The PDK used here is ASAP7 with modified .lib files: the timing, capacitance and power values were changed, while the .lef, .gds and wire RC files are unchanged. All results below are for the modified .lib, and differ from what the original PDK gives.

$ cat src/rtl/uart_rx_word_packer.sv
// uart_rx_word_packer
// Packs received UART bytes (first byte in the LSBs) into DATA_WIDTH words and
// buffers them in a FIFO_DEPTH-entry FIFO with a valid/ready output handshake.
// Optional feature macro: UART_RX_TIMEOUT_EN. When it is defined, a partial word
// is flushed zero-padded after TIMEOUT_TICKS idle baud ticks.
module uart_rx_word_packer #(
    parameter int DATA_WIDTH    = 32,
    parameter int FIFO_DEPTH    = 4,
    parameter int TIMEOUT_TICKS = 64,
    localparam int BYTES = DATA_WIDTH / 8,
    localparam int CW    = $clog2(BYTES + 1),
    localparam int FW    = $clog2(FIFO_DEPTH + 1)
) (
    input  logic                  clk,
    input  logic                  rstN,
    input  logic                  baudTick,
    input  logic [7:0]            byteIn,
    input  logic                  byteValid,
    output logic [DATA_WIDTH-1:0] wordOut,
    output logic [CW-1:0]         wordBytes,
    output logic                  wordValid,
    input  logic                  wordReady,
    output logic [FW-1:0]         fifoCount,
    output logic                  overflow
);

    localparam int AW = $clog2(FIFO_DEPTH);

    logic [DATA_WIDTH-1:0] r_pack;
    logic [CW-1:0]         r_cnt;
    logic [DATA_WIDTH-1:0] r_memData  [FIFO_DEPTH];
    logic [CW-1:0]         r_memBytes [FIFO_DEPTH];
    logic [AW-1:0]         r_wrPtr;
    logic [AW-1:0]         r_rdPtr;
    logic [FW-1:0]         r_count;
    logic                  r_overflow;
    logic [DATA_WIDTH-1:0] r_wordOut;
    logic [CW-1:0]         r_wordBytes;

    logic [DATA_WIDTH-1:0] w_packNext;
    logic                  w_lastByte;
    logic                  w_expire;
    logic                  w_push;
    logic [DATA_WIDTH-1:0] w_pushData;
    logic [CW-1:0]         w_pushBytes;
    logic                  w_pop;
    logic                  w_full;
    logic                  w_pushOk;
    logic [AW-1:0]         w_rdNext;

`ifdef UART_RX_TIMEOUT_EN
    localparam int TW = $clog2(TIMEOUT_TICKS + 1);

    logic [TW-1:0] r_tmo;

    // Idle-tick counter: counts baud ticks while a partial word is held, restarts on every byte
    always_ff @(posedge clk) begin
        if (!rstN) begin
            r_tmo <= '0;
        end else if (byteValid || w_expire || (r_cnt == '0)) begin
            r_tmo <= '0;
        end else if (baudTick) begin
            r_tmo <= r_tmo + 1'b1;
        end
    end

    // Expiry fires on the tick that would make the counter reach TIMEOUT_TICKS; a byte on that edge wins
    assign w_expire = (r_cnt != '0) && !byteValid && baudTick &&
                      (r_tmo == TW'(TIMEOUT_TICKS - 1));
`else
    logic w_unusedTick;

    // No flush path: partial words wait for the rest of their bytes
    assign w_expire     = 1'b0;
    assign w_unusedTick = baudTick & (TIMEOUT_TICKS > 0);
`endif

    // Merge the incoming byte into its lane and decide what, if anything, is pushed this edge
    always_comb begin
        w_packNext = r_pack;
        for (int i = 0; i < BYTES; i++) begin
            if (r_cnt == CW'(i)) begin
                w_packNext[i*8 +: 8] = byteIn;
            end
        end
        w_lastByte  = (r_cnt == CW'(BYTES - 1));
        w_push      = byteValid && w_lastByte;
        w_pushData  = w_packNext;
        w_pushBytes = CW'(BYTES);
        if (w_expire) begin
            w_push      = 1'b1;
            w_pushData  = r_pack;
            w_pushBytes = r_cnt;
        end
    end

    assign w_pop     = (r_count != '0) && wordReady;
    assign w_full    = (r_count == FW'(FIFO_DEPTH));
    assign w_pushOk  = w_push && (!w_full || w_pop);
    assign w_rdNext  = r_rdPtr + 1'b1;

    // Byte packer: cnt walks the lanes, and the pack register empties whenever a word leaves it
    always_ff @(posedge clk) begin
        if (!rstN) begin
            r_pack <= '0;
            r_cnt  <= '0;
        end else if (byteValid) begin
            if (w_lastByte) begin
                r_pack <= '0;
                r_cnt  <= '0;
            end else begin
                r_pack <= w_packNext;
                r_cnt  <= r_cnt + 1'b1;
            end
        end else if (w_expire) begin
            r_pack <= '0;
            r_cnt  <= '0;
        end
    end

    // FIFO storage: an accepted push lands at the write pointer (on full+pop it reuses the popped slot)
    always_ff @(posedge clk) begin
        if (rstN && w_pushOk) begin
            r_memData[r_wrPtr]  <= w_pushData;
            r_memBytes[r_wrPtr] <= w_pushBytes;
        end
    end

    // FIFO control and registered head: output tracks the entry at the read pointer after each edge
    always_ff @(posedge clk) begin
        if (!rstN) begin
            r_wrPtr     <= '0;
            r_rdPtr     <= '0;
            r_count     <= '0;
            r_overflow  <= 1'b0;
            r_wordOut   <= '0;
            r_wordBytes <= '0;
        end else begin
            if (w_pushOk) begin
                r_wrPtr <= r_wrPtr + 1'b1;
            end
            if (w_pop) begin
                r_rdPtr <= w_rdNext;
            end
            if (w_pushOk && !w_pop) begin
                r_count <= r_count + 1'b1;
            end else if (!w_pushOk && w_pop) begin
                r_count <= r_count - 1'b1;
            end
            if (w_push && !w_pushOk) begin
                r_overflow <= 1'b1;
            end
            if (w_pop && (r_count > FW'(1))) begin
                r_wordOut   <= r_memData[w_rdNext];
                r_wordBytes <= r_memBytes[w_rdNext];
            end else if (w_pushOk && ((r_count == '0) || (w_pop && (r_count == FW'(1))))) begin
                r_wordOut   <= w_pushData;
                r_wordBytes <= w_pushBytes;
            end
        end
    end

    assign wordOut   = r_wordOut;
    assign wordBytes = r_wordBytes;
    assign wordValid = (r_count != '0);
    assign fifoCount = r_count;
    assign overflow  = r_overflow;

endmodule
$ cat config.mk
export PLATFORM = asap7
export DESIGN_NAME = uart_rx_word_packer
export DESIGN_NICKNAME = d
export VERILOG_FILES = /design/src/rtl/uart_rx_word_packer.sv
export SDC_FILE = /design/constraint.sdc
export NUM_CORES = 1
export LEC_CHECK = 0
export BC_NLDM_LIB_FILES = /design/modified/asap7sc7p5t_AO_RVT_FF_nldm_211120.lib /design/modified/asap7sc7p5t_INVBUF_RVT_FF_nldm_220122.lib /design/modified/asap7sc7p5t_OA_RVT_FF_nldm_211120.lib /design/modified/asap7sc7p5t_SIMPLE_RVT_FF_nldm_211120.lib /design/modified/asap7sc7p5t_SEQ_RVT_FF_nldm_220123.lib
export BUFFER_PORTS_ARGS = -buffer_cell BUFx3_ASAP7_75t_R
export CAP_MARGIN = 20
export CORE_MARGIN = 1
export CORE_UTILIZATION = 55
export CORNER = BC
export CTS_CLUSTER_DIAMETER = 40
export DETAILED_ROUTE_END_ITERATION = 8
export GPL_ROUTABILITY_DRIVEN = 0
export MAX_ROUTING_LAYER = M5
export PLACE_DENSITY_LB_ADDON = 0.25
export SLEW_MARGIN = 20
export SYNTH_ARGS = -nofsm -noshare
export SYNTH_HDL_FRONTEND = slang
export SYNTH_SLANG_ARGS = --single-unit
$ cat constraint.sdc
# times in ps, capacitances in fF
create_clock -name clk -period 510 [get_ports clk]
set_clock_uncertainty 15 [all_clocks]
set_input_delay 102 -clock clk [delete_from_list [all_inputs] [get_ports clk]]
set_output_delay 102 -clock clk [all_outputs]
set_load 3 [all_outputs]
$ cat asap7_excerpts/config.mk
# Excerpt of asap7/config.mk
# A value set with ?= is a default, which the design's own settings replace.
export DONT_USE_CELLS          = *x1p*_ASAP7* *xp*_ASAP7*
export DONT_USE_CELLS          += SDF* ICG*
export PLACE_DENSITY ?= 0.60
export MIN_ROUTING_LAYER       ?= M2
export MIN_CLK_ROUTING_LAYER   ?= M4
export MAX_ROUTING_LAYER       ?= M7
$ cat asap7_excerpts/tech.lef
# Excerpt of asap7/lef/asap7_tech_1x_201209.lef
LAYER M2
  TYPE ROUTING ;
  DIRECTION HORIZONTAL ;
  WIDTH 0.018 ;
  PITCH 0.045 0.036 ;
END M2
LAYER M3
  TYPE ROUTING ;
  DIRECTION VERTICAL ;
  PITCH 0.036 ;
  WIDTH 0.018 ;
END M3
LAYER M4
  TYPE ROUTING ;
  DIRECTION HORIZONTAL ;
  PITCH 0.048 ;
  WIDTH 0.024 ;
END M4
LAYER M5
  TYPE ROUTING ;
  DIRECTION VERTICAL ;
  PITCH 0.048 ;
  WIDTH 0.024 ;
END M5
LAYER M6
  TYPE ROUTING ;
  DIRECTION HORIZONTAL ;
  PITCH 0.064 ;
  WIDTH 0.032 ;
END M6
LAYER M7
  TYPE ROUTING ;
  DIRECTION VERTICAL ;
  PITCH 0.064 ;
  WIDTH 0.032 ;
  TYPE ROUTING ;
  DIRECTION VERTICAL ;
END M7
# Excerpt of asap7/lef/asap7sc7p5t_28_R_1x_220121a.lef
SITE asap7sc7p5t
  CLASS CORE ;
  SIZE 0.054 BY 0.270 ;
END asap7sc7p5t
$ cat asap7_excerpts/setRC.tcl
# Excerpt of asap7/setRC.tcl
# kohm/um and fF/um, for estimates until the routed wires are extracted.
set_layer_rc -layer M2 -resistance 4.62311E-02 -capacitance 1.84542E-01
set_layer_rc -layer M3 -resistance 3.63251E-02 -capacitance 1.53955E-01
set_layer_rc -layer M4 -resistance 2.03083E-02 -capacitance 1.89434E-01
set_layer_rc -layer M5 -resistance 1.93005E-02 -capacitance 1.71593E-01
set_layer_rc -layer M6 -resistance 1.18619E-02 -capacitance 1.76146E-01
set_layer_rc -layer M7 -resistance 1.25311E-02 -capacitance 1.47030E-01
set_wire_rc -signal -resistance 3.23151E-02 -capacitance 1.73323E-01
set_wire_rc -clock -resistance 5.13971E-02 -capacitance 1.44549E-01
$ cat asap7_excerpts/modified/cells.lib
/* Modified .lib (not the original ASAP7 values) */
/* Excerpt of the modified library that the flow read. Cells: for some kinds of gate, the type with
   the most total area after synthesis (run 1). Some cells of the worst setup path after synthesis
   (run 1) are included. Some of that path's arcs have their delay table, with only the index points
   near the path's slews and loads. Where several tables fit an arc's edges, the slowest sets its
   delay; tables that set no delay on this path are left out. Further tables are examples, with
   their first few index points only. Units and nominal conditions, the same in each file, are given
   once. Other cells, attributes and tables are omitted. */
/* /design/modified/asap7sc7p5t_AO_RVT_FF_nldm_211120.lib (modified) */
library (asap7sc7p5t_AO_RVT_FF_nldm_211120) {
  delay_model : table_lookup;
  capacitive_load_unit (1,ff);
  leakage_power_unit : "1pW";
  time_unit : "1ps";
  voltage_unit : "1V";
  nom_voltage : 0.77;
  lu_table_template (delay_template_7x7_x1) {
    variable_1 : input_net_transition;
    variable_2 : total_output_net_capacitance;
  }
  cell (AO22x1_ASAP7_75t_R) {
    area : 0.13122;
    leakage_power () {
      value : 84.0968;
    }
    pin (Y) {
      direction : output;
      function : "(A1 * A2) + (B1 * B2)";
      timing () {
        related_pin : "A1";
        timing_sense : positive_unate;
        timing_type : combinational;
        cell_rise (delay_template_7x7_x1) {
          index_1 ("5, 10, 20");
          index_2 ("0.72, 1.44, 2.88");
          values ( \
            "14.6833, 17.0313, 21.0828", \
            "15.5931, 17.938, 21.9895", \
            "17.3121, 19.6681, 23.7254" \
          );
        }
      }
    }
    pin (A1) {
      direction : input;
      capacitance : 0.323794;
    }
    pin (A2) {
      direction : input;
      capacitance : 0.351853;
    }
    pin (B1) {
      direction : input;
      capacitance : 0.342799;
    }
    pin (B2) {
      direction : input;
      capacitance : 0.363581;
    }
  }
}
/* /design/modified/asap7sc7p5t_INVBUF_RVT_FF_nldm_220122.lib (modified) */
library (asap7sc7p5t_INVBUF_RVT_FF_nldm_211120) {
  lu_table_template (delay_template_7x7_x1) {
    variable_1 : input_net_transition;
    variable_2 : total_output_net_capacitance;
  }
  cell (BUFx2_ASAP7_75t_R) {
    area : 0.0729;
    leakage_power () {
      value : 52.1872;
    }
    pin (Y) {
      direction : output;
      function : "A";
      timing () {
        related_pin : "A";
        timing_sense : positive_unate;
        timing_type : combinational;
        cell_rise (delay_template_7x7_x1) {
          index_1 ("5, 10");
          index_2 ("1.44, 2.88, 5.76, 11.52");
          values ( \
            "7.57147, 8.93602, 11.3557, 15.9341", \
            "8.48125, 9.84232, 12.2634, 16.841" \
          );
        }
      }
    }
    pin (A) {
      direction : input;
      capacitance : 0.502027;
    }
  }
  cell (BUFx3_ASAP7_75t_R) {
    area : 0.08748;
    pin (Y) {
      direction : output;
      function : "A";
      timing () {
        related_pin : "A";
        timing_sense : positive_unate;
        timing_type : combinational;
        cell_fall (delay_template_7x7_x1) {
          index_1 ("5, 10");
          index_2 ("2.88, 5.76, 11.52, 23.04");
          values ( \
            "8.13356, 9.73624, 12.5669, 17.9218", \
            "9.08647, 10.6851, 13.5169, 18.8799" \
          );
        }
      }
    }
    pin (A) {
      direction : input;
      capacitance : 0.603356;
    }
  }
  cell (INVx1_ASAP7_75t_R) {
    area : 0.04374;
    leakage_power () {
      value : 27.7238;
    }
    pin (Y) {
      direction : output;
      function : "!A";
      timing () {
        related_pin : "A";
        timing_sense : negative_unate;
        timing_type : combinational;
        cell_fall (delay_template_7x7_x1) {
          index_1 ("5, 10, 20, 40");
          index_2 ("2.88, 5.76, 11.52");
          values ( \
            "5.64302, 9.51154, 17.229", \
            "6.59443, 10.4253, 18.1283", \
            "8.32816, 12.3245, 19.9725", \
            "10.8427, 15.8049, 23.726" \
          );
        }
      }
    }
    pin (A) {
      direction : input;
      capacitance : 0.512787;
    }
  }
}
/* /design/modified/asap7sc7p5t_OA_RVT_FF_nldm_211120.lib (modified) */
library (asap7sc7p5t_OA_RVT_FF_nldm_211120) {
  lu_table_template (delay_template_7x7_x1) {
    variable_1 : input_net_transition;
    variable_2 : total_output_net_capacitance;
  }
  power_lut_template (power_template_7x7_x1) {
    variable_1 : input_transition_time;
    variable_2 : total_output_net_capacitance;
  }
  cell (OA21x2_ASAP7_75t_R) {
    area : 0.10206;
    leakage_power () {
      value : 116.025;
    }
    pin (Y) {
      direction : output;
      function : "(A1 * B) + (A2 * B)";
      timing () {
        related_pin : "B";
        timing_sense : positive_unate;
        timing_type : combinational;
        when : "(A1 * !A2)";
        cell_rise (delay_template_7x7_x1) {
          index_1 ("5, 10");
          index_2 ("1.44, 2.88");
          values ( \
            "15.734, 18.2084", \
            "16.6245, 19.0974" \
          );
        }
      }
      internal_power () {
        related_pin : "B";
        when : "(!A1 * A2)";
        rise_power (power_template_7x7_x1) {
          index_1 ("5, 10, 20");
          index_2 ("1.44, 2.88");
          values ( \
            "0.294063, 0.307672", \
            "0.286072, 0.298778", \
            "0.279631, 0.288723" \
          );
        }
      }
    }
    pin (A1) {
      direction : input;
      capacitance : 0.655458;
    }
    pin (A2) {
      direction : input;
      capacitance : 0.687399;
    }
    pin (B) {
      direction : input;
      capacitance : 0.6745;
    }
  }
}
/* /design/modified/asap7sc7p5t_SIMPLE_RVT_FF_nldm_211120.lib (modified) */
library (asap7sc7p5t_SIMPLE_RVT_FF_nldm_250407) {
  lu_table_template (delay_template_7x7) {
    variable_1 : input_net_transition;
    variable_2 : total_output_net_capacitance;
  }
  power_lut_template (power_template_7x7) {
    variable_1 : input_transition_time;
    variable_2 : total_output_net_capacitance;
  }
  cell (AND2x2_ASAP7_75t_R) {
    area : 0.08748;
    cell_leakage_power : 72.1977;
    leakage_power () {
      value : 72.1977;
    }
    pin (Y) {
      direction : output;
      function : "(A * B)";
    }
    pin (A) {
      direction : input;
      capacitance : 0.576838;
    }
    pin (B) {
      direction : input;
      capacitance : 0.588551;
    }
  }
  cell (AND4x2_ASAP7_75t_R) {
    area : 0.11664;
    pin (Y) {
      direction : output;
      function : "(A * B * C * D)";
      timing () {
        related_pin : "D";
        timing_sense : positive_unate;
        timing_type : combinational;
        cell_fall (delay_template_7x7) {
          index_1 ("10, 20");
          index_2 ("2.88, 5.76");
          values ( \
            "16.8647, 20.4739", \
            "20.0208, 23.6383" \
          );
        }
      }
    }
    pin (A) {
      direction : input;
      capacitance : 0.669985;
    }
    pin (B) {
      direction : input;
      capacitance : 0.625915;
    }
    pin (C) {
      direction : input;
      capacitance : 0.623594;
    }
    pin (D) {
      direction : input;
      capacitance : 0.64168;
    }
  }
  cell (NAND2x1_ASAP7_75t_R) {
    area : 0.08748;
    cell_leakage_power : 68.6414;
    leakage_power () {
      value : 68.6414;
    }
    pin (Y) {
      direction : output;
      function : "(!A) + (!B)";
      timing () {
        related_pin : "B";
        timing_sense : negative_unate;
        timing_type : combinational;
        cell_rise (delay_template_7x7) {
          index_1 ("10, 20");
          index_2 ("0.72, 1.44");
          values ( \
            "4.68232, 5.94983", \
            "6.02772, 7.704" \
          );
        }
      }
      internal_power () {
        related_pin : "B";
        rise_power (power_template_7x7) {
          index_1 ("5, 10, 20");
          index_2 ("0.72, 1.44, 2.88");
          values ( \
            "0.365179, 0.399258, 0.430441", \
            "0.333065, 0.362632, 0.397024", \
            "0.321711, 0.3394, 0.36313" \
          );
        }
      }
    }
    pin (A) {
      direction : input;
      capacitance : 0.841604;
    }
    pin (B) {
      direction : input;
      capacitance : 0.842829;
    }
  }
  cell (NOR2x1_ASAP7_75t_R) {
    area : 0.08748;
    cell_leakage_power : 37.157;
    leakage_power () {
      value : 37.157;
    }
    pin (Y) {
      direction : output;
      function : "(!A * !B)";
      timing () {
        related_pin : "A";
        timing_sense : negative_unate;
        timing_type : combinational;
        cell_rise (delay_template_7x7) {
          index_1 ("5, 10");
          index_2 ("0.72, 1.44, 2.88");
          values ( \
            "5.35426, 6.84497, 9.76061", \
            "6.316, 7.85429, 10.7845" \
          );
        }
      }
    }
    pin (A) {
      direction : input;
      capacitance : 0.980496;
    }
    pin (B) {
      direction : input;
      capacitance : 0.993771;
    }
  }
  cell (OR3x1_ASAP7_75t_R) {
    area : 0.08748;
    cell_leakage_power : 66.2541;
    leakage_power () {
      value : 66.2541;
    }
    pin (Y) {
      direction : output;
      function : "(A) + (B) + (C)";
    }
    pin (A) {
      direction : input;
      capacitance : 0.581789;
    }
    pin (B) {
      direction : input;
      capacitance : 0.545736;
    }
    pin (C) {
      direction : input;
      capacitance : 0.575179;
    }
  }
  cell (OR5x1_ASAP7_75t_R) {
    area : 0.11664;
    pin (Y) {
      direction : output;
      function : "(A) + (B) + (C) + (D) + (E)";
      timing () {
        related_pin : "E";
        timing_sense : positive_unate;
        timing_type : combinational;
        cell_fall (delay_template_7x7) {
          index_1 ("5, 10, 20, 40");
          index_2 ("0.72, 1.44");
          values ( \
            "28.6726, 31.5619", \
            "29.4329, 32.3151", \
            "30.7565, 33.6409", \
            "32.9202, 35.8181" \
          );
        }
      }
    }
    pin (A) {
      direction : input;
      capacitance : 0.504933;
    }
    pin (B) {
      direction : input;
      capacitance : 0.465005;
    }
    pin (C) {
      direction : input;
      capacitance : 0.463222;
    }
    pin (D) {
      direction : input;
      capacitance : 0.463583;
    }
    pin (E) {
      direction : input;
      capacitance : 0.499868;
    }
  }
  cell (TIELOx1_ASAP7_75t_R) {
    area : 0.04374;
    cell_leakage_power : 0.857512;
    leakage_power () {
      value : 0.857512;
    }
    pin (L) {
      direction : output;
      function : "0";
    }
  }
  cell (XNOR2x2_ASAP7_75t_R) {
    area : 0.16038;
    cell_leakage_power : 86.4444;
    leakage_power () {
      value : 86.4444;
    }
    pin (Y) {
      direction : output;
      function : "(A * B) + (!A * !B)";
      timing () {
        related_pin : "A";
        timing_sense : non_unate;
        timing_type : combinational;
        cell_rise (delay_template_7x7) {
          index_1 ("5, 10");
          index_2 ("1.44, 2.88");
          values ( \
            "18.0397, 20.0123", \
            "19.0449, 21.0222" \
          );
        }
      }
    }
    pin (A) {
      direction : input;
      capacitance : 0.822502;
    }
    pin (B) {
      direction : input;
      capacitance : 0.770898;
    }
  }
}
/* /design/modified/asap7sc7p5t_SEQ_RVT_FF_nldm_220123.lib (modified) */
library (asap7sc7p5t_SEQ_RVT_FF_nldm_220123) {
  lu_table_template (delay_template_7x7) {
    variable_1 : input_net_transition;
    variable_2 : total_output_net_capacitance;
  }
  power_lut_template (passive_power_template_7x1) {
    variable_1 : input_transition_time;
  }
  cell (DFFHQNx1_ASAP7_75t_R) {
    area : 0.2916;
    leakage_power () {
      value : 167.275;
    }
    pin (QN) {
      direction : output;
      function : "IQN";
      timing () {
        related_pin : "CLK";
        timing_sense : non_unate;
        timing_type : rising_edge;
        cell_rise (delay_template_7x7) {
          index_1 ("5, 10");
          index_2 ("0.72, 1.44, 2.88");
          values ( \
            "27.679, 30.4107, 34.877", \
            "28.9688, 31.6678, 36.1392" \
          );
        }
      }
    }
    pin (CLK) {
      direction : input;
      capacitance : 0.401948;
      internal_power () {
        when : "(!D * !QN)";
        fall_power (passive_power_template_7x1) {
          index_1 ("5, 10");
          values ( \
            "0.875926, 0.868855" \
          );
        }
      }
    }
    pin (D) {
      direction : input;
      capacitance : 0.478439;
    }
    ff (IQN,IQNN) {
      clocked_on : "CLK";
      next_state : "!D";
    }
  }
}
Results with the modified .lib:
; Cells and area after synthesis (run 1), for the excerpt's cell types
[synth_cell_usage]
columns = cell_type, n, area_um2
row1 = DFFHQNx1, 204, 59.486
row2 = OA21x2, 154, 15.717
row3 = NAND2x1, 174, 15.222
row4 = AO22x1, 50, 6.561
row5 = AND2x2, 46, 4.024
row6 = BUFx2, 52, 3.791
row7 = INVx1, 83, 3.630
row8 = NOR2x1, 18, 1.575
row9 = OR3x1, 12, 1.050
row10 = XNOR2x2, 4, 0.642
row11 = OR5x1, 4, 0.467
row12 = BUFx3, 4, 0.350
row13 = AND4x2, 1, 0.117
row14 = TIELOx1, 1, 0.044
row15 = other types (18), 190, 25.734
row16 = total, 997, 138.408

; Cell delays on the worst setup path before layout (run 1)
; Ideal clock, no wire load.
[synth_launch]
path_kind = input to register
port_arrival_ps = 102.0
[synth_path_arcs]
columns = cell_type, pins, edges, input_slew_ps, load_cap_fF, cell_delay_ps
row1 = BUFx2, A -> Y, rise -> rise, 0.0, 5.51, 10.2
row2 = INVx1, A -> Y, rise -> fall, 11.3, 4.45, 8.9
row3 = AND4x2, D -> Y, fall -> fall, 13.7, 4.76, 20.4
row4 = OR5x1, E -> Y, fall -> fall, 14.1, 0.60, 29.5
row5 = BUFx3, A -> Y, fall -> fall, 9.8, 6.38, 10.9
row6 = BUFx2, A -> Y, fall -> fall, 8.1, 8.43, 13.9
row7 = NAND2x1, B -> Y, fall -> rise, 14.0, 0.67, 5.1
row8 = OA21x2, B -> Y, rise -> rise, 6.8, 0.48, 14.4
[synth_capture]
arrival_time_ps = 215.5
required_ps = 482.7
slack_ps = 267.2

Results with the modified .lib:
==> results.json, run 1 <==
{
  "die_area_sq_um": 319.1,
  "outcome": "completed",
  "cts_num_sinks": 204,
  "n_antenna_cell": 0,
  "drt_pre_antenna_iters": 4,
  "reg2reg_depth": 4,
  "finalWirelength_microns": 2499,
  "multi_input_area_sq_um": 66.63,
  "slew_headroom": 0.4306,
  "io_buffers": 49,
  "worst_pin_slew_ps": 182.2,
  "cp-end-kind": "register",
  "antenna_left": 0,
  "fp.dieH_microns": 17.86,
  "hold_viol": 0,
  "layout_setup_ws_ps": 182.4,
  "synth_seq_cells": 204,
  "holdWs_ps": 13.39,
  "fillCellCount": 1275,
  "ys_seq_area_frac": 0.4298,
  "register_area_sq_um": 59.49,
  "setup_violations": 0,
  "drc": 0,
  "worstPathMaxFanout": 64,
  "htreeDepth": 1,
  "final_cell_mix": "204 x DFFHQNx1, 174 x NAND2x1, 154 x OA21x2",
  "via_per_inst": 7.653,
  "synth_flop_cell": "DFFHQNx1",
  "cts_resized": 0,
  "row_count": 58,
  "overflow": 0,
  "grt_pass1_vias": 7850,
  "cts_setup_buffers": 0,
  "r2r_setup_slack_ps": 212,
  "drv_slew": 0,
  "cts-root-buf": "BUFx4",
  "core_area_sq_um": 247.8,
  "grt_pass1_wl_microns": 3983,
  "required_ps": 527,
  "arrival_ps": 345,
  "p_leak_nw": 92.76,
  "synth_cells": 997,
  "final_common_cell": "DFFHQNx1",
  "fmax_ghz": 3.052,
  "fin_setup_tns_ps": 0,
  "holdBufCountCts": 0,
  "num_vias": 8671,
  "path_clk_slew_ps": 7,
  "cts_buffers": 24,
  "die_w_microns": 17.86,
  "async_reset_ff_frac": 0,
  "path_class": "input port to register",
  "syn_avg_cell_area_sq_um": 0.1388,
  "holdPathStages": 1,
  "synth_warnings": 1,
  "drive_gt1_frac": 0.3363,
  "fin_util": 0.5855,
  "period_share": 0.6424,
  "start_kind": "input port",
  "period_minus_slack_ps": 327.6,
  "drt_iter0_drc": 164,
  "dp.final_hpwl_microns": 1510,
  "dp_slack_ps": 177.6,
  "grt_max_degree": 65,
  "wl_per_cell_microns": 2.206,
  "grt_usage": 0.1221,
  "synthesis.area_sq_um": 138.4,
  "final_nets": 1014,
  "start_util": 0.5586,
  "ir_worst_vdd_mv": 4.226,
  "synth_cell_types": 32,
  "hp-class": "register to register",
  "drv_cap": 0,
  "cts_buffer_depth": 3,
  "powerDensity_nw_per_um2": 10340,
  "io_pins": 53,
  "rsz0062_at_grt": "no",
  "clk_latency_ps": 38,
  "syn2layout_area_growth_pct": 4.814,
  "cts_tree": "built"
}
-- registers in the layout, summed over array words and instances (netlist names) --
name / flops
r_wrPtr: 2
overflow: 1
fifoCount: 3
wordBytes: 1
r_memData: 128
r_rdPtr: 2
wordOut: 32
r_cnt: 3
r_pack: 32
-- stage by stage --
step                power (W)  std cells  area (sq um)
detailed placement   0.001037       1091         138.2
global placement     0.001036       1091         138.2
global route         0.001533       1133         145.1
finish               0.001500       1133         145.1
CTS                  0.001504       1133         145.1
floorplan            0.001021        998         138.5
-- cell usage after synthesis (all sizes together) (15+ instances only) --
master / count / area, sq um
DFFHQN: 204 / 59.49
NAND2: 174 / 15.22
OA21: 154 / 15.72
INV: 84 / 3.703
BUF: 79 / 8.544
AO22: 50 / 6.561
AND2: 46 / 4.024
AO21: 29 / 2.537
AO221: 26 / 3.791
OA211: 25 / 2.916
OAI22: 20 / 2.916
AOI211: 18 / 3.149
NOR2: 18 / 1.575
AOI21: 15 / 1.750
-- cell type report --
cell class              count  area share
repair buffers             56     0.03377
multi-input cells         629      0.4593
clock buffers              41     0.04683
tie cells                   2   0.0006030
clock inverters             1   0.0006030
flip-flops and latches    204      0.4101
well taps                 116     0.02332
inverters                  84     0.02553
-- layer usage --
| metal | share of wire | wire (microns) | global-route usage |
|---|---|---|---|
| M2 | 0.44 | 1092 | 0.2411 |
| M3 | 0.47 | 1182 | 0.1839 |
| M4 | 0.066 | 166 | 0.01510 |
| M5 | 0.023 | 58 | 0.01762 |
| M6 | 0 | 0 | - |
| M7 | 0 | 0 | - |
-- report_power, final --
group          switching [W]  total, W  internal (W)
Combinational      0.0000723  0.000180      0.000107
Clock               0.000182  0.000475      0.000293
Sequential         0.0000254  0.000845      0.000820
Total               0.000279   0.00150       0.00122
-- path summary, 6_finish.rpt --
check	start	endpoint
min	r_pack[25]	r_pack[25]
max reg2reg	r_cnt[0]	r_memData[1][28]
min reg2reg	r_pack[25]	r_pack[25]
max	rstN	r_memData[1][24]
-- cell families (layout without fill, tap and decap cells) --
group / Yosys count / after routing / share of synthesized area
AOI/OAI and AO/OA: 351 / 351 / 0.3014
xor gates and xnor gates: 4 / 4 / 0.004635
DFF: 204 / 204 / 0.4298
and+or+nand+nor: 274 / 274 / 0.1754
other: 1 / 2 / 0.0003160
buffers and inverters: 163 / 182 / 0.08849
-- worst max-delay path: stages --
cell and delay (ps):
BUFx3 15, INVx1 46, OR5x1 37, BUFx3 17
OA21x2 41
(Power assumes the default switching activity.)
==> run 2, diff against run 1 <==
--- a/config.mk
+++ b/config.mk
@@ -5,6 +5,7 @@
 export SDC_FILE = /design/constraint.sdc
 export NUM_CORES = 1
 export LEC_CHECK = 0
+export ABC_AREA = 1
 export BC_NLDM_LIB_FILES = /design/modified/asap7sc7p5t_AO_RVT_FF_nldm_211120.lib /design/modified/asap7sc7p5t_INVBUF_RVT_FF_nldm_220122.lib /design/modified/asap7sc7p5t_OA_RVT_FF_nldm_211120.lib /design/modified/asap7sc7p5t_SIMPLE_RVT_FF_nldm_211120.lib /design/modified/asap7sc7p5t_SEQ_RVT_FF_nldm_220123.lib
 export BUFFER_PORTS_ARGS = -buffer_cell BUFx3_ASAP7_75t_R
 export CAP_MARGIN = 20
==> constraint.sdc (replaced) <==
# times in ps, capacitances in fF
create_clock -name clk -period 311 [get_ports clk]
set_clock_uncertainty 15 [all_clocks]
set_input_delay 62.2 -clock clk [delete_from_list [all_inputs] [get_ports clk]]
set_output_delay 62.2 -clock clk [all_outputs]
set_load 3 [all_outputs]
Results with the modified .lib:
==> results.json, run 2 <==
{
  "grt_pass1_vias": 10000,
  "synth_cell_types": 20,
  "yosys.area_share.adder": 0,
  "async_reset_ff_frac": 0,
  "hold_viol": 0,
  "synthesis.area_sq_um": 172.3,
  "register_area_sq_um": 59.49,
  "dp_slack_ps": 88.34,
  "ys_top_cells_by_count": "520 x NAND2x1, 272 x INVx1, 204 x DFFHQNx1",
  "cp_slowest_cell": "DFFHQNx1",
  "cts_setup_buffers": 0,
  "cts_num_sinks": 204,
  "path_class": "register to register",
  "synthSimpleGateAreaFrac": 0.4091,
  "via_per_inst": 6.670,
  "slew_headroom": 0.6360,
  "power.share.sequential": 0.529,
  "die_area_sq_um": 388.0,
  "row_count": 65,
  "antenna_left": 0,
  "syn_avg_cell_area_sq_um": 0.1190,
  "drive_gt1_frac": 0.09671,
  "path_clk_slew_ps": 7,
  "final_cell_mix": "520 x NAND2x1, 272 x INVx1, 204 x DFFHQNx1",
  "layout_setup_ws_ps": 91.06,
  "cts-root-buf": "BUFx4",
  "n_antenna_cell": 0,
  "period_share": 0.7072,
  "switching_share": 0.2415,
  "overflow": 0,
  "num_vias": 10800,
  "syn2layout_area_growth_pct": 6.441,
  "arrival_ps": 237,
  "rsz0062_at_grt": "no",
  "finalWirelength_microns": 3181,
  "p_comb_frac": 0.169,
  "die_w_microns": 19.70,
  "synth_comb_area_leader": "simple AND/OR/NAND/NOR gates",
  "fin_area_sq_um": 183.4,
  "cts_buffers": 24,
  "largest-register": "r_memData",
  "fmax_ghz": 4.547,
  "start_util": 0.5559,
  "internal_power_w": 0.001834,
  "multi_input_area_sq_um": 95.18,
  "wl_per_cell_microns": 1.965,
  "synthTopCellsByArea": "DFFHQNx1 35%, NAND2x1 26%, NAND3x1 12%",
  "dpl_cell_area_sq_um": 177.0,
  "setup_violations": 0,
  "drt_pre_antenna_iters": 4,
  "synth_warnings": 1,
  "io_buffers": 49,
  "fin_setup_tns_ps": 0,
  "worstPathCellList": "NOR2x2 > NAND3x2 > NAND2x1 > NAND2x1 > BUFx3 > INVx1 > BUFx6f > NAND3x1 > AOI21x1",
  "grt_pass1_wl_microns": 5016,
  "largest_reg_flops": 128,
  "synth.largest_area_cell": "DFFHQNx1",
  "synth-compound-area-share": 0.1415,
  "grt_usage": 0.1313,
  "required_ps": 328,
  "start_kind": "register",
  "dp.final_hpwl_microns": 2055,
  "period_minus_slack_ps": 219.9,
  "drv_cap": 0,
  "cts_resized": 0,
  "worst_pin_slew_ps": 116.5,
  "p_leak_nw": 116.6,
  "clk_latency_ps": 40,
  "worstPathMaxFanout": 33,
  "yosys.area_share.xor_xnor": 0.001862,
  "final_common_cell": "NAND2x1",
  "yosysMostFrequentCell": "NAND2x1",
  "io_pins": 53,
  "grt_max_degree": 49,
  "holdBufCountCts": 0,
  "outcome": "completed",
  "slowest_delay_ps": 45,
  "synth_top_area_frac": 0.3453,
  "ys_seq_area_frac": 0.3453,
  "drv_slew": 0,
  "final_nets": 1486,
  "drc": 0,
  "fp.dieH_microns": 19.70,
  "cp_num_buf_inv": 3,
  "core_area_sq_um": 309.9,
  "cp-end-kind": "register",
  "power_w": 0.002419,
  "clock_power_share": 0.302,
  "crit_path_frequent_cell": "NAND2x1",
  "final_cells": 1619,
  "cp_top_family": "buffers and inverters",
  "synth_cells": 1447,
  "fillCellCount": 1663,
  "cts_buffer_depth": 3,
  "drt_iter0_drc": 108,
  "dp_cells": 1577,
  "synth_flop_cell": "DFFHQNx1",
  "hp-class": "register to register",
  "power_switching_w": 0.0005840,
  "synth_seq_cells": 204,
  "htreeDepth": 1,
  "ir_worst_vdd_mv": 3.331,
  "powerDensity_nw_per_um2": 13190,
  "cts_tree": "built"
}
==> run 2: cell types whose count changed after synthesis, moves of 50 or more <==
cell,before,now
AO22x1,50,0
INVx1,83,272
NAND2x1,174,520
NAND3x1,0,132
OA21x2,154,2
OAI21x1,2,140
==> run 2: area by class of cell <==
type	count	area share
inverter	277	0.06648
timing repair buffer	68	0.03435
multi-input combinational	896	0.5191
sequential	204	0.3244
clock buffer	42	0.03451
tie	2	0.0004771
tap	130	0.02067
==> run 2: cells by family after synthesis <==
| family | after synthesis |
|---|---|
| AND/OR/NAND/NOR | 682 |
| AO/OA/AOI/OAI | 212 |
| flip-flops | 204 |
| other | 1 |
| XOR/XNOR | 2 |
| buffers and inverters | 346 |
==> run 2: stage by stage <==
step	utilization	hold slack [ps]
2_1_floorplan	-	12.99
3_3_place_gp	0.5713	13.81
3_5_place_dp	0.5713	13.62
4_1_cts	0.5917	14.10
5_1_grt	0.5917	14.75
6_report	0.5917	13.99
==> run 2: final timing paths <==
check | to | slack, ps | cells past startpoint | from
min | r_pack[30] | 14 | 3 | r_pack[30]
min reg2reg | r_pack[30] | 14 | 3 | r_pack[30]
max | wordOut[6] | 91 | 9 | r_cnt[1]
max reg2reg | wordOut[6] | 91 | 9 | r_cnt[1]
==> run 2: worst min-delay path, delay by kind of cell (launching register included) <==
kind | cells | cell delay (ps)
DFF | 1 | 27
and+or+nand+nor | 1 | 4
buffers and inverters | 2 | 7
==> run 2: power groups by stage <==
stage / registers, W / logic (W) / clock network (W)
floorplan: 0.00130 / 0.000352 / 0
global placement: 0.00130 / 0.000409 / 0
detailed placement: 0.00130 / 0.000409 / 0
CTS: 0.00128 / 0.000410 / 0.000739
global route: 0.00128 / 0.000429 / 0.000766
finish: 0.00128 / 0.000409 / 0.000730
==> run 2: per-layer routing <==
metal	up-vias	routed length [microns]	share of wire	track usage
M2	5909	1329	0.42	0.2476
M7	-	0	0	-
M5	0	53	0.017	0.01415
M6	0	0	0	-
M4	64	273	0.086	0.02326
M1	4403	-	-	-
M3	423	1524	0.48	0.2036
==> run 3, diff against run 2 <==
==> constraint.sdc (replaced) <==
# times in ps, capacitances in fF
create_clock -name clk -period 190 [get_ports clk]
set_clock_uncertainty 15 [all_clocks]
set_input_delay 38 -clock clk [delete_from_list [all_inputs] [get_ports clk]]
set_output_delay 38 -clock clk [all_outputs]
set_load 3 [all_outputs]
Results with the modified .lib:
==> results.json, run 3 (synthesis gave the netlist of run 2 again) <==
{
  "cp_num_buf_inv": 1,
  "syn2layout_area_growth_pct": 6.796,
  "io_pins": 53,
  "cp_top_family": "simple AND/OR/NAND/NOR gates",
  "fp.dieH_microns": 19.70,
  "slew_headroom": 0.7286,
  "grt_pass1_wl_microns": 5032,
  "fillCellCount": 1657,
  "required_ps": 204,
  "hold_viol": 0,
  "cts_setup_buffers": 0,
  "drv_cap": 0,
  "n_antenna_cell": 0,
  "final_nets": 1505,
  "switching_share": 0.2476,
  "largest_reg_flops": 128,
  "clk_latency_ps": 39,
  "drt_iter0_drc": 130,
  "path_class": "register to register",
  "power.share.sequential": 0.545,
  "final_common_cell": "NAND2x1",
  "period_share": 0.9203,
  "wl_per_cell_microns": 1.958,
  "rsz0062_at_grt": "no",
  "layout_setup_ws_ps": 15.13,
  "cts_tree": "built",
  "largest-register": "r_memData",
  "p_comb_frac": 0.178,
  "drive_gt1_frac": 0.1057,
  "p_leak_nw": 117.2,
  "worstPathCellList": "NOR2x2 > NAND3x2 > NOR2x2 > NAND3x2 > BUFx3 > NAND2x1 > OAI21x1",
  "cp_slowest_cell": "DFFHQNx1",
  "final_cell_mix": "520 x NAND2x1, 272 x INVx1, 204 x DFFHQNx1",
  "cts_buffer_depth": 3,
  "row_count": 65,
  "fin_setup_tns_ps": 0,
  "worst_pin_slew_ps": 86.85,
  "drc": 0,
  "die_area_sq_um": 388.0,
  "start_kind": "register",
  "dp.final_hpwl_microns": 2188,
  "overflow": 0,
  "antenna_left": 0,
  "core_area_sq_um": 309.9,
  "holdPathStages": 4,
  "min_to": "r_rdPtr[1]",
  "cp-end-kind": "register",
  "powerDensity_nw_per_um2": 20890,
  "htreeDepth": 1,
  "via_per_inst": 6.666,
  "num_vias": 10890,
  "die_w_microns": 19.70,
  "outcome": "completed",
  "io_buffers": 49,
  "path_clk_slew_ps": 7,
  "setup_violations": 0,
  "start_util": 0.5559,
  "power_switching_w": 0.0009517,
  "grt_usage": 0.1324,
  "r2r_setup_slack_ps": 15,
  "grt_pass1_vias": 9929,
  "r2r_start": "r_cnt[0]",
  "drt_pre_antenna_iters": 4,
  "clock_power_share": 0.277,
  "dp_slack_ps": 18.71,
  "finalWirelength_microns": 3199,
  "reg2reg_to": "r_memData[0][22]",
  "slowest_delay_ps": 38,
  "cts_num_sinks": 204,
  "internal_power_w": 0.002892,
  "period_minus_slack_ps": 174.9,
  "grt_max_degree": 48,
  "cts-root-buf": "BUFx4",
  "ir_worst_vdd_mv": 5.245,
  "drv_slew": 0,
  "power_w": 0.003844,
  "cts_buffers": 25,
  "arrival_ps": 188,
  "worstPathMaxFanout": 20,
  "hold_path_startpoint": "wordReady",
  "hp-class": "input port to register",
  "reg2reg_depth": 7,
  "fmax_ghz": 5.719
}
[run 3: power groups by stage]
stage,Combinational [W],Sequential (W),Clock [W]
detailed placement,0.000685,0.00213,0
floorplan,0.000575,0.00212,0
finish,0.000686,0.00209,0.00107
CTS,0.000688,0.00209,0.00108
global placement,0.000683,0.00213,0
global route,0.000717,0.00209,0.00112
[run 3: how the worst max path moves through the flow]
stage / startpoint / end / slack [ps] / cells after the start
after floorplan: r_cnt[0] / r_memData[3][16] / 40 / 7
after global placement: r_cnt[0] / r_memData[0][22] / 20 / 7
after detailed placement: r_cnt[0] / r_memData[0][22] / 19 / 7
after CTS: r_cnt[0] / r_memData[0][22] / 19 / 7
after global routing: r_cnt[0] / r_memData[0][23] / 10 / 7
final: r_cnt[0] / r_memData[0][22] / 15 / 7
[run 3: repair_timing]
| action | 4_1_cts | 5_1_grt |
|---|---|---|
| resized for setup | 0 | 0 |
| hold buffers | 1 | 0 |
| hold endpoints to repair | 3 | 0 |
| setup endpoints to repair | 0 | 0 |
[run 3: metrics by stage]
step	instances	cell area [sq um]	utilization	hold slack (ps)
2_1_floorplan	1448	172.3	-	12.99
3_3_place_gp	1594	178.5	0.5761	13.78
3_5_place_dp	1594	178.5	0.5761	13.61
4_1_cts	1634	184.0	0.5936	0.6877
5_1_grt	1634	184.0	0.5936	1.921
6_report	1634	184.0	0.5936	1.710
[run 3: area by class of cell]
type / count / area (sq um) / area share
clock buffer: 39 / 5.380 / 0.02924
inverter: 277 / 12.19 / 0.06625
multi-input combinational: 896 / 95.18 / 0.5174
sequential: 204 / 59.49 / 0.3233
tap: 130 / 3.791 / 0.02061
tie: 2 / 0.08748 / 0.0004755
timing repair buffer: 86 / 7.859 / 0.04272
[run 3: layer usage]
metal	wire length, microns	track usage
M2	1354	0.2577
M3	1501	0.2008
M4	285	0.01962
M5	59	0.01553
M6	0	-
M7	0	-
[run 3: worst reg2reg max path: cells and delay by family, from the launching register on]
family / cells / stage delay [ps]
AO/OA/AOI/OAI: 1 / 5
AND/OR/NAND/NOR: 5 / 85
flip-flops: 1 / 38
buffers and inverters: 1 / 21
